File: src/rtl/spectag_allocator_pkg.sv
// Shared constants and one-hot helpers for the speculative tag allocator.
`ifndef SPECTAG_LEN
`define SPECTAG_LEN 5
`endif

package spectag_allocator_pkg;

  localparam int NUM_TAGS = `SPECTAG_LEN;
  localparam int DEPTH_W  = $clog2(NUM_TAGS + 1);

  typedef logic [NUM_TAGS-1:0] tag_t;
  typedef logic [DEPTH_W-1:0]  depth_t;

  function automatic tag_t rotl(input tag_t v, input int n);
    logic [2*NUM_TAGS-1:0] d;
    d = {v, v} << n;
    return d[2*NUM_TAGS-1 -: NUM_TAGS];
  endfunction

  function automatic tag_t rotr(input tag_t v, input int n);
    logic [2*NUM_TAGS-1:0] d;
    d = {v, v} >> n;
    return d[NUM_TAGS-1:0];
  endfunction

  function automatic depth_t popcount(input tag_t v);
    depth_t cnt;
    cnt = {DEPTH_W{1'b0}};
    for (int i = 0; i < NUM_TAGS; i++) begin
      cnt = cnt + {{(DEPTH_W-1){1'b0}}, v[i]};
    end
    return cnt;
  endfunction

endpackage

File: src/rtl/spectag_allocator_chk.sv
// Protocol checks on resolution tags: must be one-hot and currently outstanding.
module spectag_allocator_chk
  import spectag_allocator_pkg::*;
(
  input logic                clk,
  input logic                reset,
  input logic                prsuccess,
  input logic [NUM_TAGS-1:0] prsuccess_tag,
  input logic                prmiss,
  input logic [NUM_TAGS-1:0] prmiss_tag,
  input logic [NUM_TAGS-1:0] busy_mask
);

  a_success_tag: assert property (@(posedge clk) disable iff (reset)
    prsuccess |-> ($onehot(prsuccess_tag) && ((prsuccess_tag & busy_mask) != {NUM_TAGS{1'b0}})));

  a_miss_tag: assert property (@(posedge clk) disable iff (reset)
    prmiss |-> ($onehot(prmiss_tag) && ((prmiss_tag & busy_mask) != {NUM_TAGS{1'b0}})));

endmodule

File: src/rtl/spectag_kill_gen.sv
// Kill mask for a mispredict: the branch's own tag plus every busy tag
// younger than it, walking the rotation up to the last-issued slot.
module spectag_kill_gen
  import spectag_allocator_pkg::*;
(
  input  logic [NUM_TAGS-1:0] ptr,
  input  logic [NUM_TAGS-1:0] prmiss_tag,
  input  logic [NUM_TAGS-1:0] busy_mask,
  output logic [NUM_TAGS-1:0] kill_mask
);

  tag_t kill_s;
  tag_t slot_s;
  logic done_s;

  // Walk forward from the mispredicted slot, stopping once ptr is included.
  always_comb begin
    kill_s = prmiss_tag;
    slot_s = prmiss_tag;
    done_s = (ptr == prmiss_tag);
    for (int k = 1; k < NUM_TAGS; k++) begin
      slot_s = rotl(slot_s, 1);
      if (!done_s) begin
        kill_s = kill_s | (slot_s & busy_mask);
        done_s = (slot_s == ptr);
      end else begin
        kill_s = kill_s;
      end
    end
  end

  assign kill_mask = kill_s;

endmodule

File: src/rtl/spectag_allocator.sv
// Circular one-hot speculative tag allocator: up to two tags per cycle,
// frees on resolution, squashes younger tags on mispredict.
module spectag_allocator
  import spectag_allocator_pkg::*;
(
  input  logic                clk,
  input  logic                reset,
  input  logic                req1,
  input  logic                req2,
  input  logic                prsuccess,
  input  logic [NUM_TAGS-1:0] prsuccess_tag,
  input  logic                prmiss,
  input  logic [NUM_TAGS-1:0] prmiss_tag,
  output logic                grant,
  output logic                stall,
  output logic [NUM_TAGS-1:0] tag1,
  output logic [NUM_TAGS-1:0] tag2,
  output logic                setspec1_en,
  output logic                setspec2_en,
  output logic [NUM_TAGS-1:0] cur_tag,
  output logic [NUM_TAGS-1:0] busy_mask,
  output logic [DEPTH_W-1:0]  depth,
  output logic [NUM_TAGS-1:0] kill_mask
);

  localparam tag_t TAG_RESET = {{(NUM_TAGS-1){1'b0}}, 1'b1};

  tag_t   ptr_r;
  tag_t   busy_r;
  depth_t depth_r;

  tag_t   n1_s, n2_s, need_s, tag2_s, kill_raw_s, kill_s, succ_clr_s, busy_next_s, ptr_next_s;
  logic   grant_s, alloc_s;

  spectag_kill_gen u_kill_gen (
    .ptr        (ptr_r),
    .prmiss_tag (prmiss_tag),
    .busy_mask  (busy_r),
    .kill_mask  (kill_raw_s)
  );

  spectag_allocator_chk u_chk (
    .clk           (clk),
    .reset         (reset),
    .prsuccess     (prsuccess),
    .prsuccess_tag (prsuccess_tag),
    .prmiss        (prmiss),
    .prmiss_tag    (prmiss_tag),
    .busy_mask     (busy_r)
  );

  assign n1_s = rotl(ptr_r, 1);
  assign n2_s = rotl(ptr_r, 2);

  // Slots needed by this cycle's request; a lone slot always takes n1.
  always_comb begin
    need_s = {NUM_TAGS{1'b0}};
    tag2_s = n1_s;
    case ({req1, req2})
      2'b00:   need_s = {NUM_TAGS{1'b0}};
      2'b10:   need_s = n1_s;
      2'b01:   need_s = n1_s;
      2'b11: begin
        need_s = n1_s | n2_s;
        tag2_s = n2_s;
      end
      default: need_s = {NUM_TAGS{1'b0}};
    endcase
  end

  // Grant only sees the registered busy mask, so same-cycle frees don't help.
  assign grant_s    = ~prmiss & ((need_s & busy_r) == {NUM_TAGS{1'b0}});
  assign alloc_s    = grant_s & (req1 | req2);
  assign kill_s     = prmiss ? kill_raw_s : {NUM_TAGS{1'b0}};
  assign succ_clr_s = prsuccess ? prsuccess_tag : {NUM_TAGS{1'b0}};

  // Next-state: mispredict rewinds ptr, otherwise a grant advances it.
  always_comb begin
    busy_next_s = busy_r & ~succ_clr_s & ~kill_s;
    ptr_next_s  = ptr_r;
    if (prmiss) begin
      ptr_next_s = rotr(prmiss_tag, 1);
    end else if (alloc_s) begin
      busy_next_s = busy_next_s | need_s;
      ptr_next_s  = (req1 & req2) ? n2_s : n1_s;
    end else begin
      ptr_next_s = ptr_r;
    end
  end

  // State registers.
  always_ff @(posedge clk) begin
    if (reset) begin
      ptr_r   <= TAG_RESET;
      busy_r  <= {NUM_TAGS{1'b0}};
      depth_r <= {DEPTH_W{1'b0}};
    end else begin
      ptr_r   <= ptr_next_s;
      busy_r  <= busy_next_s;
      depth_r <= popcount(busy_next_s);
    end
  end

  assign grant       = grant_s;
  assign stall       = (req1 | req2) & ~grant_s;
  assign tag1        = n1_s;
  assign tag2        = tag2_s;
  assign setspec1_en = req1 & grant_s;
  assign setspec2_en = req2 & grant_s;
  assign cur_tag     = ptr_r;
  assign busy_mask   = busy_r;
  assign depth       = depth_r;
  assign kill_mask   = kill_s;

endmodule

File: config.mk
export PLATFORM = asap7
export DESIGN_NAME = spectag_allocator
export DESIGN_NICKNAME = d
export VERILOG_FILES = /design/src/rtl/spectag_allocator_pkg.sv /design/src/rtl/spectag_allocator_chk.sv /design/src/rtl/spectag_kill_gen.sv /design/src/rtl/spectag_allocator.sv
export SDC_FILE = /design/constraint.sdc
export NUM_CORES = 1
export LEC_CHECK = 0
export ABC_AREA = 1
export BUFFER_PORTS_ARGS = -buffer_cell BUFx2_ASAP7_75t_R
export CAP_MARGIN = 20
export CORE_UTILIZATION = 55
export CORNER = BC
export DETAILED_ROUTE_END_ITERATION = 12
export PLACE_DENSITY = 0.86
export SLEW_MARGIN = 15
export SYNTH_ARGS = -nofsm -noshare
export SYNTH_HDL_FRONTEND = slang
export SYNTH_SLANG_ARGS = --single-unit
File: constraint.sdc
# times in ps, capacitances in fF
create_clock -name clk -period 440 [get_ports clk]
set_clock_uncertainty 10 [all_clocks]
set_input_delay 22 -clock clk [delete_from_list [all_inputs] [get_ports clk]]
set_output_delay 22 -clock clk [all_outputs]
set_load 1 [all_outputs]
* Yosys cells after proc, flatten, opt, wreduce, memory -nomap -nowiden *
Index checks and enable logic that the tools add are counted.

storage, ports and cells
  flip-flop bits (word level) = 13
  word-level logic and storage cells = 58
  input bits = 16

cells by class
  multiplexer cells = 16
  bitwise gates (word level) = 24
  reductions and logical operators = 4
  equality and inequality tests = 7
  $add $sub $neg = 4

operators by type and width
  operator                                              number
  2-to-1 mux 5 bit                                      12
  AND 5 bit                                             7
  OR 5 bit                                              6
  equality test 5 bit                                   4
  case mux 5 bit (3 select lines)                       1
  NOT 5 bit                                             2
  adder 3 x 1 -> 3 bit                                  2
  AND 1 bit                                             6
  zero test 5 bit                                       1
  equality test 2 bit (second input constant)           2
  adder 2 x 1 -> 3 bit                                  1
  2-to-1 mux 1 bit                                      3
  adder 1 x 1 -> 2 bit                                  1
  equality test 2 x 1 -> 1 bit (second input constant)  1
  zero test 2 bit                                       1
  NOT 1 bit                                             2
  nonzero test 2 bit                                    1
  OR reduction 2 bit                                    1
  OR 1 bit                                              1

* Longest topological paths before layout *
Gate-level depths: netlist (run 1).

  depth in word-level cells = 19
  mapped depth = 17
  depth with buffers taken out = 15

* Cells and area by module *
A second synthesis (run 1) with hierarchy kept.

unflattened totals
  cell total of the unflattened synthesis = 252
  area, all modules = 30.676 um^2

by module, submodules not included
  module             area an instance (um^2)  sequential area each (um^2)  cells each  times used
  spectag_allocator  19.216                   3.791                        161         1
  spectag_kill_gen   11.460                   0.000                        91          1

* Worst setup path after synthesis (run 1) *
OpenSTA, ideal clock, no wires.

  path type = register -> register
  start point = register ptr_r[2] (netlist: cur_tag[2])
  end point = register depth_r[1] (netlist: depth[1])
  data arrival time = 314.4 ps
  data required time = 414.8 ps
  cell stages (with the launch flop) = 18
  buffers on the path = 2
  path slack = 100.3 ps
  cells stage by stage = DFFHQNx1 -> BUFx4f -> XNOR2x2 -> NOR2x2 -> INVx3 -> NOR2x2 -> NOR2x2 -> BUFx12f -> NAND3x1 -> AOI21x1 -> OAI21x1 -> NAND2x1 -> NAND2x1 -> FAx1 -> INVx1 -> FAx1 -> XNOR2x2 -> NOR2x1

RTL lines
  element                                 line                         text
  from (decl)                             spectag_allocator.sv:28      tag_t ptr_r;
  from (signal assigned)                  spectag_allocator.sv:98      ptr_r <= ptr_next_s;
  equality test 5 bit                     spectag_kill_gen.sv:20       done_s = (ptr == prmiss_tag);
  2-to-1 mux 5 bit                        spectag_kill_gen.sv:23       if (!done_s) begin
  OR 5 bit                                spectag_kill_gen.sv:24       kill_s = kill_s | (slot_s & busy_mask);
  2-to-1 mux 5 bit                        spectag_kill_gen.sv:23
  OR 5 bit                                spectag_kill_gen.sv:24
  2-to-1 mux 5 bit                        spectag_kill_gen.sv:23
  OR 5 bit                                spectag_kill_gen.sv:24
  2-to-1 mux 5 bit                        spectag_kill_gen.sv:23
  2-to-1 mux 5 bit                        spectag_allocator.sv:74      assign kill_s = prmiss ? kill_raw_s : {NUM_TAGS{1'b0}};
  NOT 5 bit                               spectag_allocator.sv:79      busy_next_s = busy_r & ~succ_clr_s & ~kill_s;
  AND 5 bit                               spectag_allocator.sv:79
  OR 5 bit                                spectag_allocator.sv:84      busy_next_s = busy_next_s | need_s;
  2-to-1 mux 5 bit                        spectag_allocator.sv:83      end else if (alloc_s) begin
  2-to-1 mux 5 bit (*)                    spectag_allocator.sv:81      if (prmiss) begin
  net busy_next_s[3]                      spectag_allocator.sv:32      tag_t n1_s, n2_s, need_s, tag2_s, kill_raw_s, kill_s, succ_clr_s, busy_next_s, ptr_next_s;
  adder 3 x 1 -> 3 bit (*) (2 in series)  spectag_allocator_pkg.sv:30  cnt = cnt + {{(DEPTH_W-1){1'b0}}, v[i]};
  to (signal assigned)                    spectag_allocator.sv:96      depth_r <= {DEPTH_W{1'b0}};
  to (signal assigned)                    spectag_allocator.sv:100     depth_r <= popcount(busy_next_s);
  to (decl)                               spectag_allocator.sv:30      depth_t depth_r;

Mark *: on every way through the listed nets, which the timed path passes. The rest lies on a longest branch.
A chain may end at the register's enable or synchronous reset.

* Final worst setup path (run 1) *
  start point = register ptr_r[3] (netlist: cur_tag[3])
  end point = register depth_r[1] (netlist: depth[1])

on the way
  longest elaborated chain between the ends = 18

RTL lines
  element                                 line
  equality test 5 bit                     spectag_kill_gen.sv:20
  2-to-1 mux 5 bit                        spectag_kill_gen.sv:23
  OR 5 bit                                spectag_kill_gen.sv:24
  2-to-1 mux 5 bit                        spectag_kill_gen.sv:23
  OR 5 bit                                spectag_kill_gen.sv:24
  2-to-1 mux 5 bit                        spectag_kill_gen.sv:23
  OR 5 bit                                spectag_kill_gen.sv:24
  2-to-1 mux 5 bit                        spectag_kill_gen.sv:23
  (+2 left out)                           -
  AND 5 bit                               spectag_allocator.sv:79
  OR 5 bit                                spectag_allocator.sv:84
  2-to-1 mux 5 bit                        spectag_allocator.sv:83
  2-to-1 mux 5 bit (*)                    spectag_allocator.sv:81
  net busy_next_s[1]                      spectag_allocator.sv:32
  adder 1 x 1 -> 2 bit (*)                spectag_allocator_pkg.sv:30
  adder 2 x 1 -> 3 bit (*)                spectag_allocator_pkg.sv:30
  adder 3 x 1 -> 3 bit (*) (2 in series)  spectag_allocator_pkg.sv:30

Marked as above.

==> out/metrics.yaml, run 1 <==
timing:
  finalCritPeriodShare_pct: 84.8
  setup_viol: 0
  rsz0062_at_grt: "false"
  hold_viol: 0
  setup_tns_ps: 0
  drv_slew: 0
  worst_slack_ps: 66.9
  worst_pin_slew_ps: 82.2
  holdWs_ps: 0.439
  timing.fmax_mhz: 2680
  period_needed_ps: 373
  slew_headroom_pct: 74.3
routing:
  routed_via_density: 6.28
  routed_wl_um: 506
  drcViolationCount: 0
  drt_iter0_drc: 13
  m3_length_um: 259
  vias: 1934
  wl_m4_um: 43
  drt_pass1_iterations: 2
  postRouteAntennaNets: 0
  drt-wirelength-per-cell_um: 1.64
  wl_m2_um: 176
cts:
  cts_resized: 0
  clockBufferDepth: 2
  numCtsBuffers: 3
  cts_hold_buf: 0
  clk_latency_ps: 31
  htreeDepth: 1
  cts-root-buf: "BUFx2"
  clk_pin_slew_ps: 19
  cts.sinks: 13
  cts_tree: "done"
  cts_setup_buffers: 0
power:
  p_per_area_nw_per_um2: 6520
  leakagePower_nw: 17.7
  max-vdd-ir-drop_mv: 1.35
worst_setup_path:
  crit_path_max_incr_delay_ps: 65
  critPathRequiredTime_ps: 452
  cp_cell_sequence: "XOR2x2 > NAND3x1 > NOR2x2 > NOR2x2 > NAND2x1 > NOR2x1 > NOR3x1 > OAI21x1 > NAND2x1 > FAx1 > INVx1 > FAx1 > XNOR2x2 > NOR2x1"
  criticalPathCategory: "register to register"
  cpLargestDelayFamily: "simple AND/OR/NAND/NOR gates"
  arrival_ps: 385
  cp_max_fo: 11
  startpoint_type: "register"
  crit_buf_inv: 1
  worst_setup_path_end_kind: "register"
  slowest_stage: "DFFHQNx1"
floorplanning:
  fp.dieW_um: 8.85
  io_pins: 48
  rows: 25
  die_y_um: 8.85
  start_util_pct: 56.1
  core_um2: 45.9
  die-area_um2: 78.3
finish:
  drive_gt1_share_pct: 37.6
  seqCellArea_um2: 3.79
  design_area_um2: 28.9
  num-fill-cells: 254
  diodes: 0
  final_nets: 277
  area_growth_pct: 12.3
  multi_input_area_um2: 18.4
outcome:
  status: "complete, no violations"
yosys:
  synth-seq-cells: 13
  syn_inst: 226
  ys.warnings.count: 1
  post_synth_num_cell_types: 29
  syn-num-nets: 244
  ys_seq_area_share_pct: 14.7
  netlist_area_um2: 25.8
  synth.avg_cell_area_um2: 0.114
grt:
  m3_usage_pct: 18.0
  busiest_layer: "M3"
  grt_max_degree: 12
  grt_pass1_wl_um: 840
  grt_pass1_vias: 1881
  grt.m4_usage_pct: 1.97
  gr-usage-m2_pct: 16.8
  grtUsageTotal_pct: 8.31
  grt_overflow_total: 0
placement:
  dpl-instance-area_um2: 28.6
  dp_slack_ps: 67.5
  gp_congestion: 0.503
  port_buffers: 47
  dpl.hpwl_um: 426
min_path:
  min-delay-path-class: "input pin to register"
job:
  drv_cap: 0
[cell usage in the layout (no fill, tap or decap), types with 2 or more instances in the layout]
cell	count
AO21x2	2
NOR2x2	3
NOR3x1	2
BUFx2	52
NAND2x1	29
OAI21x1	13
AND2x2	5
AO21x1	14
XNOR2x2	12
AOI21x1	23
INVx2	6
INVx1	22
AND3x2	2
AND3x1	5
DFFHQNx1	13
XOR2x2	9
FAx1	2
NOR2x1	26
INVx3	2
NAND3x1	11
[area by class of cell]
class | instances | area share [%]
clock buffer | 4 | 1.01
tap | 50 | 5.04
timing repair buffer | 48 | 12.1
inverter | 30 | 5.04
sequential | 13 | 13.1
multi-input combinational | 163 | 63.7
[worst reg2reg max path: stages (launching register included)]
cell and delay, ps:
DFFHQNx1 65, XOR2x2 37, NAND3x1 16, NOR2x2 16, NOR2x2 27, NAND2x1 18
NOR2x1 11, NOR3x1 15, OAI21x1 13, NAND2x1 16, FAx1 41, INVx1 12
FAx1 27, XNOR2x2 32, NOR2x1 7
[logic make-up after synthesis]
logic type / synth area share (%)
buffers and inverters: 13.7
AOI/OAI and AO/OA: 22.8
and+or+nand+nor: 34.1
adders and majority gates: 1.58
DFF: 14.7
xor gates and xnor gates: 13.1
[flip-flops by register name, indices dropped and copies added, names as in the netlist]
signal	cells
depth	3
busy_mask	5
cur_tag	5
[cell usage after synthesis (all sizes together)]
cell | count | area [µm²]
BUF | 20 | 2.08
OR2 | 1 | 0.0875
FA | 2 | 0.408
OAI22 | 1 | 0.146
NOR2 | 29 | 2.71
OA21 | 1 | 0.102
NAND2 | 30 | 2.68
AND2 | 6 | 0.583
NAND3 | 11 | 1.76
NOR3 | 2 | 0.321
INV | 30 | 1.46
DFFHQN | 13 | 3.79
XNOR2 | 12 | 1.92
AND3 | 7 | 0.642
AO21 | 16 | 1.43
AOI21 | 23 | 2.68
XOR2 | 9 | 1.44
OAI21 | 13 | 1.52
[metrics by stage]
| stage | std cells | util [%] | power [mW] |
|---|---|---|---|
| 6_report | 308 | 63.0 | 0.189 |
| 5_1_grt | 308 | 63.0 | 0.195 |
| 4_1_cts | 307 | 62.9 | 0.189 |
| 3_5_place_dp | 303 | 62.2 | 0.163 |
| 3_3_place_gp | 303 | 62.2 | 0.162 |
| 2_1_floorplan | 226 | - | 0.150 |
[routing by layer]
layer | vias to the layer above | share of wire, %
M7 | - | 0
M6 | 0 | 0
M5 | 0 | 5.3
M4 | 28 | 8.5
M3 | 104 | 51
M2 | 1039 | 35
M1 | 763 | -
[power by group]
part           internal (mW)  switching [mW]
Sequential            0.0507         0.00777
Combinational         0.0480          0.0549
Clock                 0.0121          0.0151
[path summary, 6_finish.rpt]
check / from / endpoint / slack (ps) / cells past startpoint
max: cur_tag[3] / depth[1] / 67 / 14
min: prsuccess_tag[1] / busy_mask[1] / 0.4 / 4
max reg2reg: cur_tag[3] / depth[1] / 67 / 14
min reg2reg: cur_tag[2] / cur_tag[2] / 48 / 1
No activity file was read; power rests on OpenSTA's default activity.
==> run 2: changes to the inputs <==
--- a/config.mk
+++ b/config.mk
@@ -5,13 +5,13 @@
 export SDC_FILE = /design/constraint.sdc
 export NUM_CORES = 1
 export LEC_CHECK = 0
-export ABC_AREA = 1
+export ABC_AREA = 0
 export BUFFER_PORTS_ARGS = -buffer_cell BUFx2_ASAP7_75t_R
 export CAP_MARGIN = 20
 export CORE_UTILIZATION = 55
 export CORNER = BC
 export DETAILED_ROUTE_END_ITERATION = 12
-export PLACE_DENSITY = 0.86
+export PLACE_DENSITY = 0.87
 export SLEW_MARGIN = 15
 export SYNTH_ARGS = -nofsm -noshare
 export SYNTH_HDL_FRONTEND = slang
==> constraint.sdc (replaced) <==
# times in ps, capacitances in fF
create_clock -name clk -period 380 [get_ports clk]
set_clock_uncertainty 10 [all_clocks]
set_input_delay 19 -clock clk [delete_from_list [all_inputs] [get_ports clk]]
set_output_delay 19 -clock clk [all_outputs]
set_load 1 [all_outputs]
==> run 2 against run 1 <==
Compared with the run above: the run now ends with negative hold slack unresolved; setup slack got worse by 36 ps; area after synthesis decreased by 4.0%; combinational power increased by 24%; routed wire length increased by 0.79%; die area decreased by 3.1%; fmax increased by 6.9%; sequential share of layout area increased by 0.49 points.
==> out/metrics.yaml, run 2 <==
finish:
  area_growth_pct: 12.7
  final_cells: 285  # -7.5%
  layout.cells.most_common: "BUFx2"
  diodes: 0  # unchanged
  final_cell_mix: "BUFx2, INVx1, AO21x1, AND2x2, DFFHQNx1"
  fin_util_pct: 64.8  # +1.8 points
  final_nets: 256  # -7.6%
  drive_gt1_share_pct: 53.2  # +16 points
power:
  leakagePower_nw: 17.9  # +1.3%
  p_per_area_nw_per_um2: 8210  # +26%
  sw_frac_of_total_pct: 36.5  # -4.8 points
  internal-power_mw: 0.145  # +31%
  max-vdd-ir-drop_mv: 1.82  # +35%
  combPwrFrac_pct: 55.8  # +1.2 points
  switching_power_mw: 0.0834  # +7.3%
  clockPowerShare_pct: 13.6  # -0.8 points
  power_frac_seq_pct: 30.7  # -0.3 points
cts:
  clockBufferDepth: 2  # unchanged
  cts_tree: "done"
  numCtsBuffers: 3  # unchanged
  htreeDepth: 1  # unchanged
  clk_pin_slew_ps: 18  # about the same
  cts_resized: 0  # unchanged
  cts-root-buf: "BUFx2"
  cts.sinks: 13  # unchanged
  clk_latency_ps: 31  # about the same
floorplanning:
  start_util_pct: 57.5  # +1.4 points
  io_pins: 48  # unchanged
  die-area_um2: 75.8  # -3.1%
  die_y_um: 8.71  # -1.6%
  core_um2: 43.0  # -6.3%
  rows: 24  # -4.0%
  fp.dieW_um: 8.71  # -1.6%
yosys:
  yosysMostFrequentCell: "INVx1"
  synth.avg_cell_area_um2: 0.121  # +5.8%
  netlist_area_um2: 24.7  # -4.0%
  post_synth_num_cell_types: 38  # +31%
  ys.warnings.count: 1  # unchanged
  synth_top_area_cell: "DFFHQNx1"
  synth_common_cells: "INVx1, AO21x1, AND2x2"
  synth_top_area_share_pct: 15.3  # +0.62 points
  ys_seq_area_share_pct: 15.3  # +0.62 points
  synth.area.top_cells: "DFFHQNx1, XNOR2x2, XNOR2x1, AO21x1, AND2x2"
  syn-num-nets: 223  # -8.6%
  ys.flop_type: "DFFHQNx1"
  synth-seq-cells: 13  # unchanged
  async_flop_share_pct: 0  # unchanged
  syn_inst: 205  # -9.3%
grt:
  grt_pass1_wl_um: 835  # -0.60%
  grt_overflow_total: 0  # unchanged
  grt_max_degree: 20  # +8
  grt_pass1_vias: 1881  # unchanged
  grtUsageTotal_pct: 8.38  # +0.074 points
timing:
  setup_tns_ps: 0  # unchanged
  hold_viol: 1  # +1
  holdWs_ps: -0.121  # -0.561 ps
  worst_slack_ps: 31.1  # -35.8 ps
  rsz0062_at_grt: "false"
  timing.fmax_mhz: 2870  # +6.9%
  slew_headroom_pct: 79.1  # +4.8 points
  finalCritPeriodShare_pct: 91.8  # +7.0 points
  drv_slew: 0  # unchanged
  period_needed_ps: 349  # -24.2 ps
  worst_pin_slew_ps: 66.7  # -15.5 ps
  setup_viol: 0  # unchanged
placement:
  dpl.hpwl_um: 425  # -0.23%
  dp_slack_ps: 28.3  # -39.2 ps
  placed_cells: 280  # -7.6%
  port_buffers: 47  # unchanged
  gp_congestion: 0.549  # +9.1%
worst_setup_path:
  reg2reg_to: "depth[1]"
  crit_path_start: "cur_tag[0]"
  r2r_cells: 11  # -3
  worst_setup_path_end_kind: "register"
  criticalPathCategory: "register to register"
  cp_max_fo: 7  # -4
  critPathRequiredTime_ps: 394  # -58 ps
  ff2ff_setup_slack_ps: 31  # -36 ps
  arrival_ps: 363  # -22 ps
  r2r-start: "cur_tag[0]"
  startpoint_type: "register"
outcome:
  violations: "negative hold slack"
  status: "finished with violations"
min_path:
  hold_depth: 3  # -1
  min-delay-path-class: "input pin to register"
  holdPathEnd: "depth[0]"
  hold_path_startpoint: "reset"
routing:
  routed_wl_um: 510  # +0.79%
  m3_length_um: 262  # +1.2%
  drt-wirelength-per-cell_um: 1.79  # +8.9%
  drt_iter0_drc: 34  # +21
  routed_via_density: 6.79  # +8.1%
  drcViolationCount: 0  # unchanged
  wl_m4_um: 51  # +19%
  vias: 1934  # unchanged
  drt_pass1_iterations: 2  # unchanged
  wl_m2_um: 182  # +3.4%
  postRouteAntennaNets: 0  # unchanged
job:
  drv_cap: 0  # unchanged
## run 2: cell types whose count changed after synthesis, sizes merged, moves of 8 or more
cell | previous run | this run
AND2 | 6 | 17
AOI21 | 23 | 6
INV | 30 | 20
NAND2 | 30 | 9
NAND3 | 11 | 0
NOR2 | 29 | 8
OA21 | 1 | 10
OA211 | 0 | 9
OAI21 | 13 | 2
OR2 | 1 | 9
XNOR2 | 12 | 20
XOR2 | 9 | 1
## run 2: timing repair
item	in CTS	in global routing
hold endpoints to repair	3	0
hold buffers	1	0
setup buffers	0	0
## run 2: final cells by class
class	count	area, µm²
Tap cell	48	1.40
Timing Repair Buffer	52	3.85
Clock buffer	4	0.292
Inverter	20	0.889
Multi-Input combinational cell	148	17.7
Fill cell	247	15.1
Sequential cell	13	3.79
## run 2: logic make-up after synthesis
logic type,synth area share (%)
compound gates,33.6
xor+xnor,14.1
flops,15.3
buf+inv,13.3
fa+ha+maj,1.65
simple gates,22.1
## run 2: routing by layer
metal  vias to the layer above  GRT usage [%]  part of all wire, %
M3                         122           18.2                   51
M6                           0              0                    0
M5                           0           1.58                  2.5
M7                           -              0                    0
M2                        1035           17.0                   36
M1                         755              -                    -
M4                          22           3.35                   10
## run 2: how the worst max path moves through the flow
stage	depth (start not counted)	slack, ps	endpoint
final	11	31	depth[1]
after global placement	11	35	depth[1]
after floorplan	12	48	depth[1]
after detailed placement	11	28	depth[1]
after global routing	11	21	depth[1]
after CTS	11	31	depth[1]
## run 2: metrics by stage
stage                     power [mW]  cell area (µm²)
after detailed placement       0.200             27.5
final                          0.229             27.9
after floorplan                0.181             24.7
after global placement         0.199             27.5
after CTS                      0.229             27.9
after global routing           0.236             27.9
## run 2: power by group through the flow
stage / clock network, mW / logic [mW] / registers, mW
CTS: 0.0310 / 0.128 / 0.0704
detailed placement: 0 / 0.128 / 0.0723
global route: 0.0322 / 0.133 / 0.0707
finish: 0.0310 / 0.128 / 0.0702
floorplan: 0 / 0.115 / 0.0663
global placement: 0 / 0.127 / 0.0720
## run 2: worst max-delay path: stages, from the launching register on
cell and delay (ps):
DFFHQNx1 64, XNOR2x1 24, OR5x1 47, AND2x4 23, OA211x2 27, OAI21x1 12, AO32x2 25, FAx1 32
INVx1 12, FAx1 22, XOR2x2 29, AND2x2 14
==> run 3: changes to the inputs <==
--- a/config.mk
+++ b/config.mk
@@ -8,10 +8,12 @@
 export ABC_AREA = 0
 export BUFFER_PORTS_ARGS = -buffer_cell BUFx2_ASAP7_75t_R
 export CAP_MARGIN = 20
-export CORE_UTILIZATION = 55
+export CELL_PAD_IN_SITES_DETAIL_PLACEMENT = 1
+export CELL_PAD_IN_SITES_GLOBAL_PLACEMENT = 1
+export CORE_UTILIZATION = 42
 export CORNER = BC
 export DETAILED_ROUTE_END_ITERATION = 12
-export PLACE_DENSITY = 0.87
+export PLACE_DENSITY = 0.86
 export SLEW_MARGIN = 15
 export SYNTH_ARGS = -nofsm -noshare
 export SYNTH_HDL_FRONTEND = slang
==> run 3 against run 2 <==
Compared with the run above: the run now ends clean; cell area up 1.7%; sequential share of layout area down 0.23 points; fmax down 1.4%; sequential power about the same; global-route usage down 0.36 points; routed wire length up 14%; power up 2.0%; via count up 1.9%; sequential cell count unchanged; critical path depth unchanged; combinational power about the same; critical endpoint unchanged.
==> out/metrics.yaml, run 3 (same netlist as run 2, synthesis figures left out) <==
placement:
  dpl.hpwl_um: 468  # +10%
  dp_slack_ps: 24.7  # -3.59 ps
  gp_congestion: 0.514  # -6.5%
  port_buffers: 47  # unchanged
cts:
  cts_resized: 0  # unchanged
  cts_setup_buffers: 0  # unchanged
  cts_tree: "done"
  cts_hold_buf: 2  # +1
  htreeDepth: 1  # unchanged
  clk_pin_slew_ps: 19  # about the same
  clk_latency_ps: 32  # about the same
  clockBufferDepth: 2  # unchanged
  numCtsBuffers: 3  # unchanged
  cts-root-buf: "BUFx2"
  cts.sinks: 13  # unchanged
routing:
  drt_iter0_drc: 44  # +29%
  wl_m4_um: 48  # -5.9%
  postRouteAntennaNets: 0  # unchanged
  routed_wl_um: 582  # +14%
  drt-wirelength-per-cell_um: 1.97  # +9.9%
  vias: 1971  # +1.9%
  routed_via_density: 6.66  # -1.9%
  drcViolationCount: 0  # unchanged
  drt_pass1_iterations: 2  # unchanged
  wl_m2_um: 228  # +25%
  m3_length_um: 275  # +5.0%
floorplanning:
  fp.dieW_um: 9.68  # +11%
  io_pins: 48  # unchanged
  rows: 28  # +17%
  core_um2: 57.6  # +34%
  die-area_um2: 93.6  # +23%
  start_util_pct: 43.0  # -15 points
  die_y_um: 9.68  # +11%
outcome:
  status: "complete, no violations"
power:
  internal-power_mw: 0.146  # +0.67%
  power_frac_seq_pct: 30.2  # -0.5 points
  clockPowerShare_pct: 13.9  # +0.3 points
  sw_frac_of_total_pct: 37.3  # +0.81 points
  combPwrFrac_pct: 55.9  # about the same
  switching_power_mw: 0.0870  # +4.3%
  max-vdd-ir-drop_mv: 1.40  # -23%
  p_per_area_nw_per_um2: 8230  # +0.24%
  leakagePower_nw: 18.1  # +1.0%
worst_setup_path:
  criticalPathCategory: "register to register"
  cp_cell_sequence: "XNOR2x1 > OR5x2 > OA211x2 > OA211x2 > NOR2x1 > OR3x1 > FAx1 > INVx1 > FAx1 > XOR2x2 > AND2x2"
  reg2reg_to: "depth[1]"
  crit_path_max_incr_delay_ps: 65  # about the same
  cp_max_fo: 7  # unchanged
  r2r_cells: 11  # unchanged
  arrival_ps: 369  # +6 ps
  crit_path_start: "cur_tag[4]"
  worst_setup_path_end_kind: "register"
  r2r-start: "cur_tag[4]"
  critPathRequiredTime_ps: 395  # about the same
  slowest_stage: "DFFHQNx1"
  ff2ff_setup_slack_ps: 26  # -5 ps
  startpoint_type: "register"
timing:
  rsz0062_at_grt: "false"
  setup_tns_ps: 0  # unchanged
  setup_viol: 0  # unchanged
  period_needed_ps: 354  # +4.94 ps
  timing.fmax_mhz: 2830  # -1.4%
  worst_pin_slew_ps: 69.0  # +2.25 ps
  hold_viol: 0  # -1
  drv_slew: 0  # unchanged
  finalCritPeriodShare_pct: 93.1  # +1.3 points
  slew_headroom_pct: 78.4  # -0.70 points
  worst_slack_ps: 26.1  # -4.94 ps
grt:
  grt_overflow_total: 0  # unchanged
  grtUsageTotal_pct: 8.03  # -0.36 points
  grt_pass1_vias: 1943  # +3.3%
  grt_max_degree: 19  # -5.0%
  grt_pass1_wl_um: 932  # +12%
min_path:
  holdPathEnd: "depth[2]"
  hold_depth: 4  # +1
  min-delay-path-class: "input pin to register"
  hold_path_startpoint: "reset"
finish:
  final_nets: 259  # +1.2%
  seqCellArea_um2: 3.79  # unchanged
  num-fill-cells: 438  # +77%
  diodes: 0  # unchanged
  final_cell_mix: "BUFx2, INVx1, AO21x1, AND2x2, DFFHQNx1"
  layout.cells.most_common: "BUFx2"
  drive_gt1_share_pct: 53.8  # +0.59 points
  area_growth_pct: 14.7
  multi_input_area_um2: 17.7  # unchanged
job:
  drv_cap: 0  # unchanged
## run 3: cell count changes in the layout (fill, tap and decap cells not counted)
| cell | change |
|---|---|
| BUFx2 | +1 |
| BUFx3 | +2 |
## run 3: layout make-up
cell class,count,share of cell area (%)
timing repair buffer,55,14.4
tap,56,5.76
inverter,20,3.13
sequential,13,13.4
multi-input combinational,148,62.3
clock buffer,4,1.03
## run 3: routing by layer
layer / vias to the layer above / global-route usage (%) / share of wire (%)
M1: 757 / - / -
M2: 1054 / 18.3 / 39
M3: 129 / 16.0 / 47
M4: 31 / 1.49 / 8.2
M5: 0 / 3.05 / 5.0
M6: 0 / 0 / 0
M7: - / 0 / 0
## run 3: power by group through the flow
stage | Sequential [mW] | Combinational [mW] | Clock (mW)
6_report | 0.0705 | 0.130 | 0.0325
2_1_floorplan | 0.0663 | 0.115 | 0
4_1_cts | 0.0705 | 0.131 | 0.0322
3_3_place_gp | 0.0721 | 0.129 | 0
5_1_grt | 0.0711 | 0.136 | 0.0337
3_5_place_dp | 0.0724 | 0.130 | 0
## run 3: worst max-delay path, delay by kind of cell (launching register included)
family / cells / cell delay (ps)
buffers and inverters: 1 / 12
AOI/OAI and AO/OA: 2 / 57
xor gates and xnor gates: 2 / 53
DFF: 1 / 65
and+or+nand+nor: 4 / 90
adders and majority gates: 2 / 57
## run 3: worst max-delay path by stage
stage	end	slack [ps]	depth (start not counted)
floorplan	depth[1]	48	12
global placement	depth[1]	33	11
detailed placement	depth[1]	25	11
CTS	depth[1]	27	11
global route	depth[1]	16	11
finish	depth[1]	26	11
## run 3: stage by stage
step / utilization (%) / total power [mW] / cells / area [µm²] / hold WS [ps]
finish: 49.3 / 0.233 / 296 / 28.4 / 8.48
CTS: 49.3 / 0.234 / 296 / 28.4 / 8.35
floorplan: - / 0.181 / 205 / 24.7 / 4.21
global route: 49.3 / 0.241 / 296 / 28.4 / 9.19
global placement: 48.5 / 0.201 / 290 / 27.9 / 22.7
detailed placement: 48.5 / 0.202 / 290 / 27.9 / 22.9
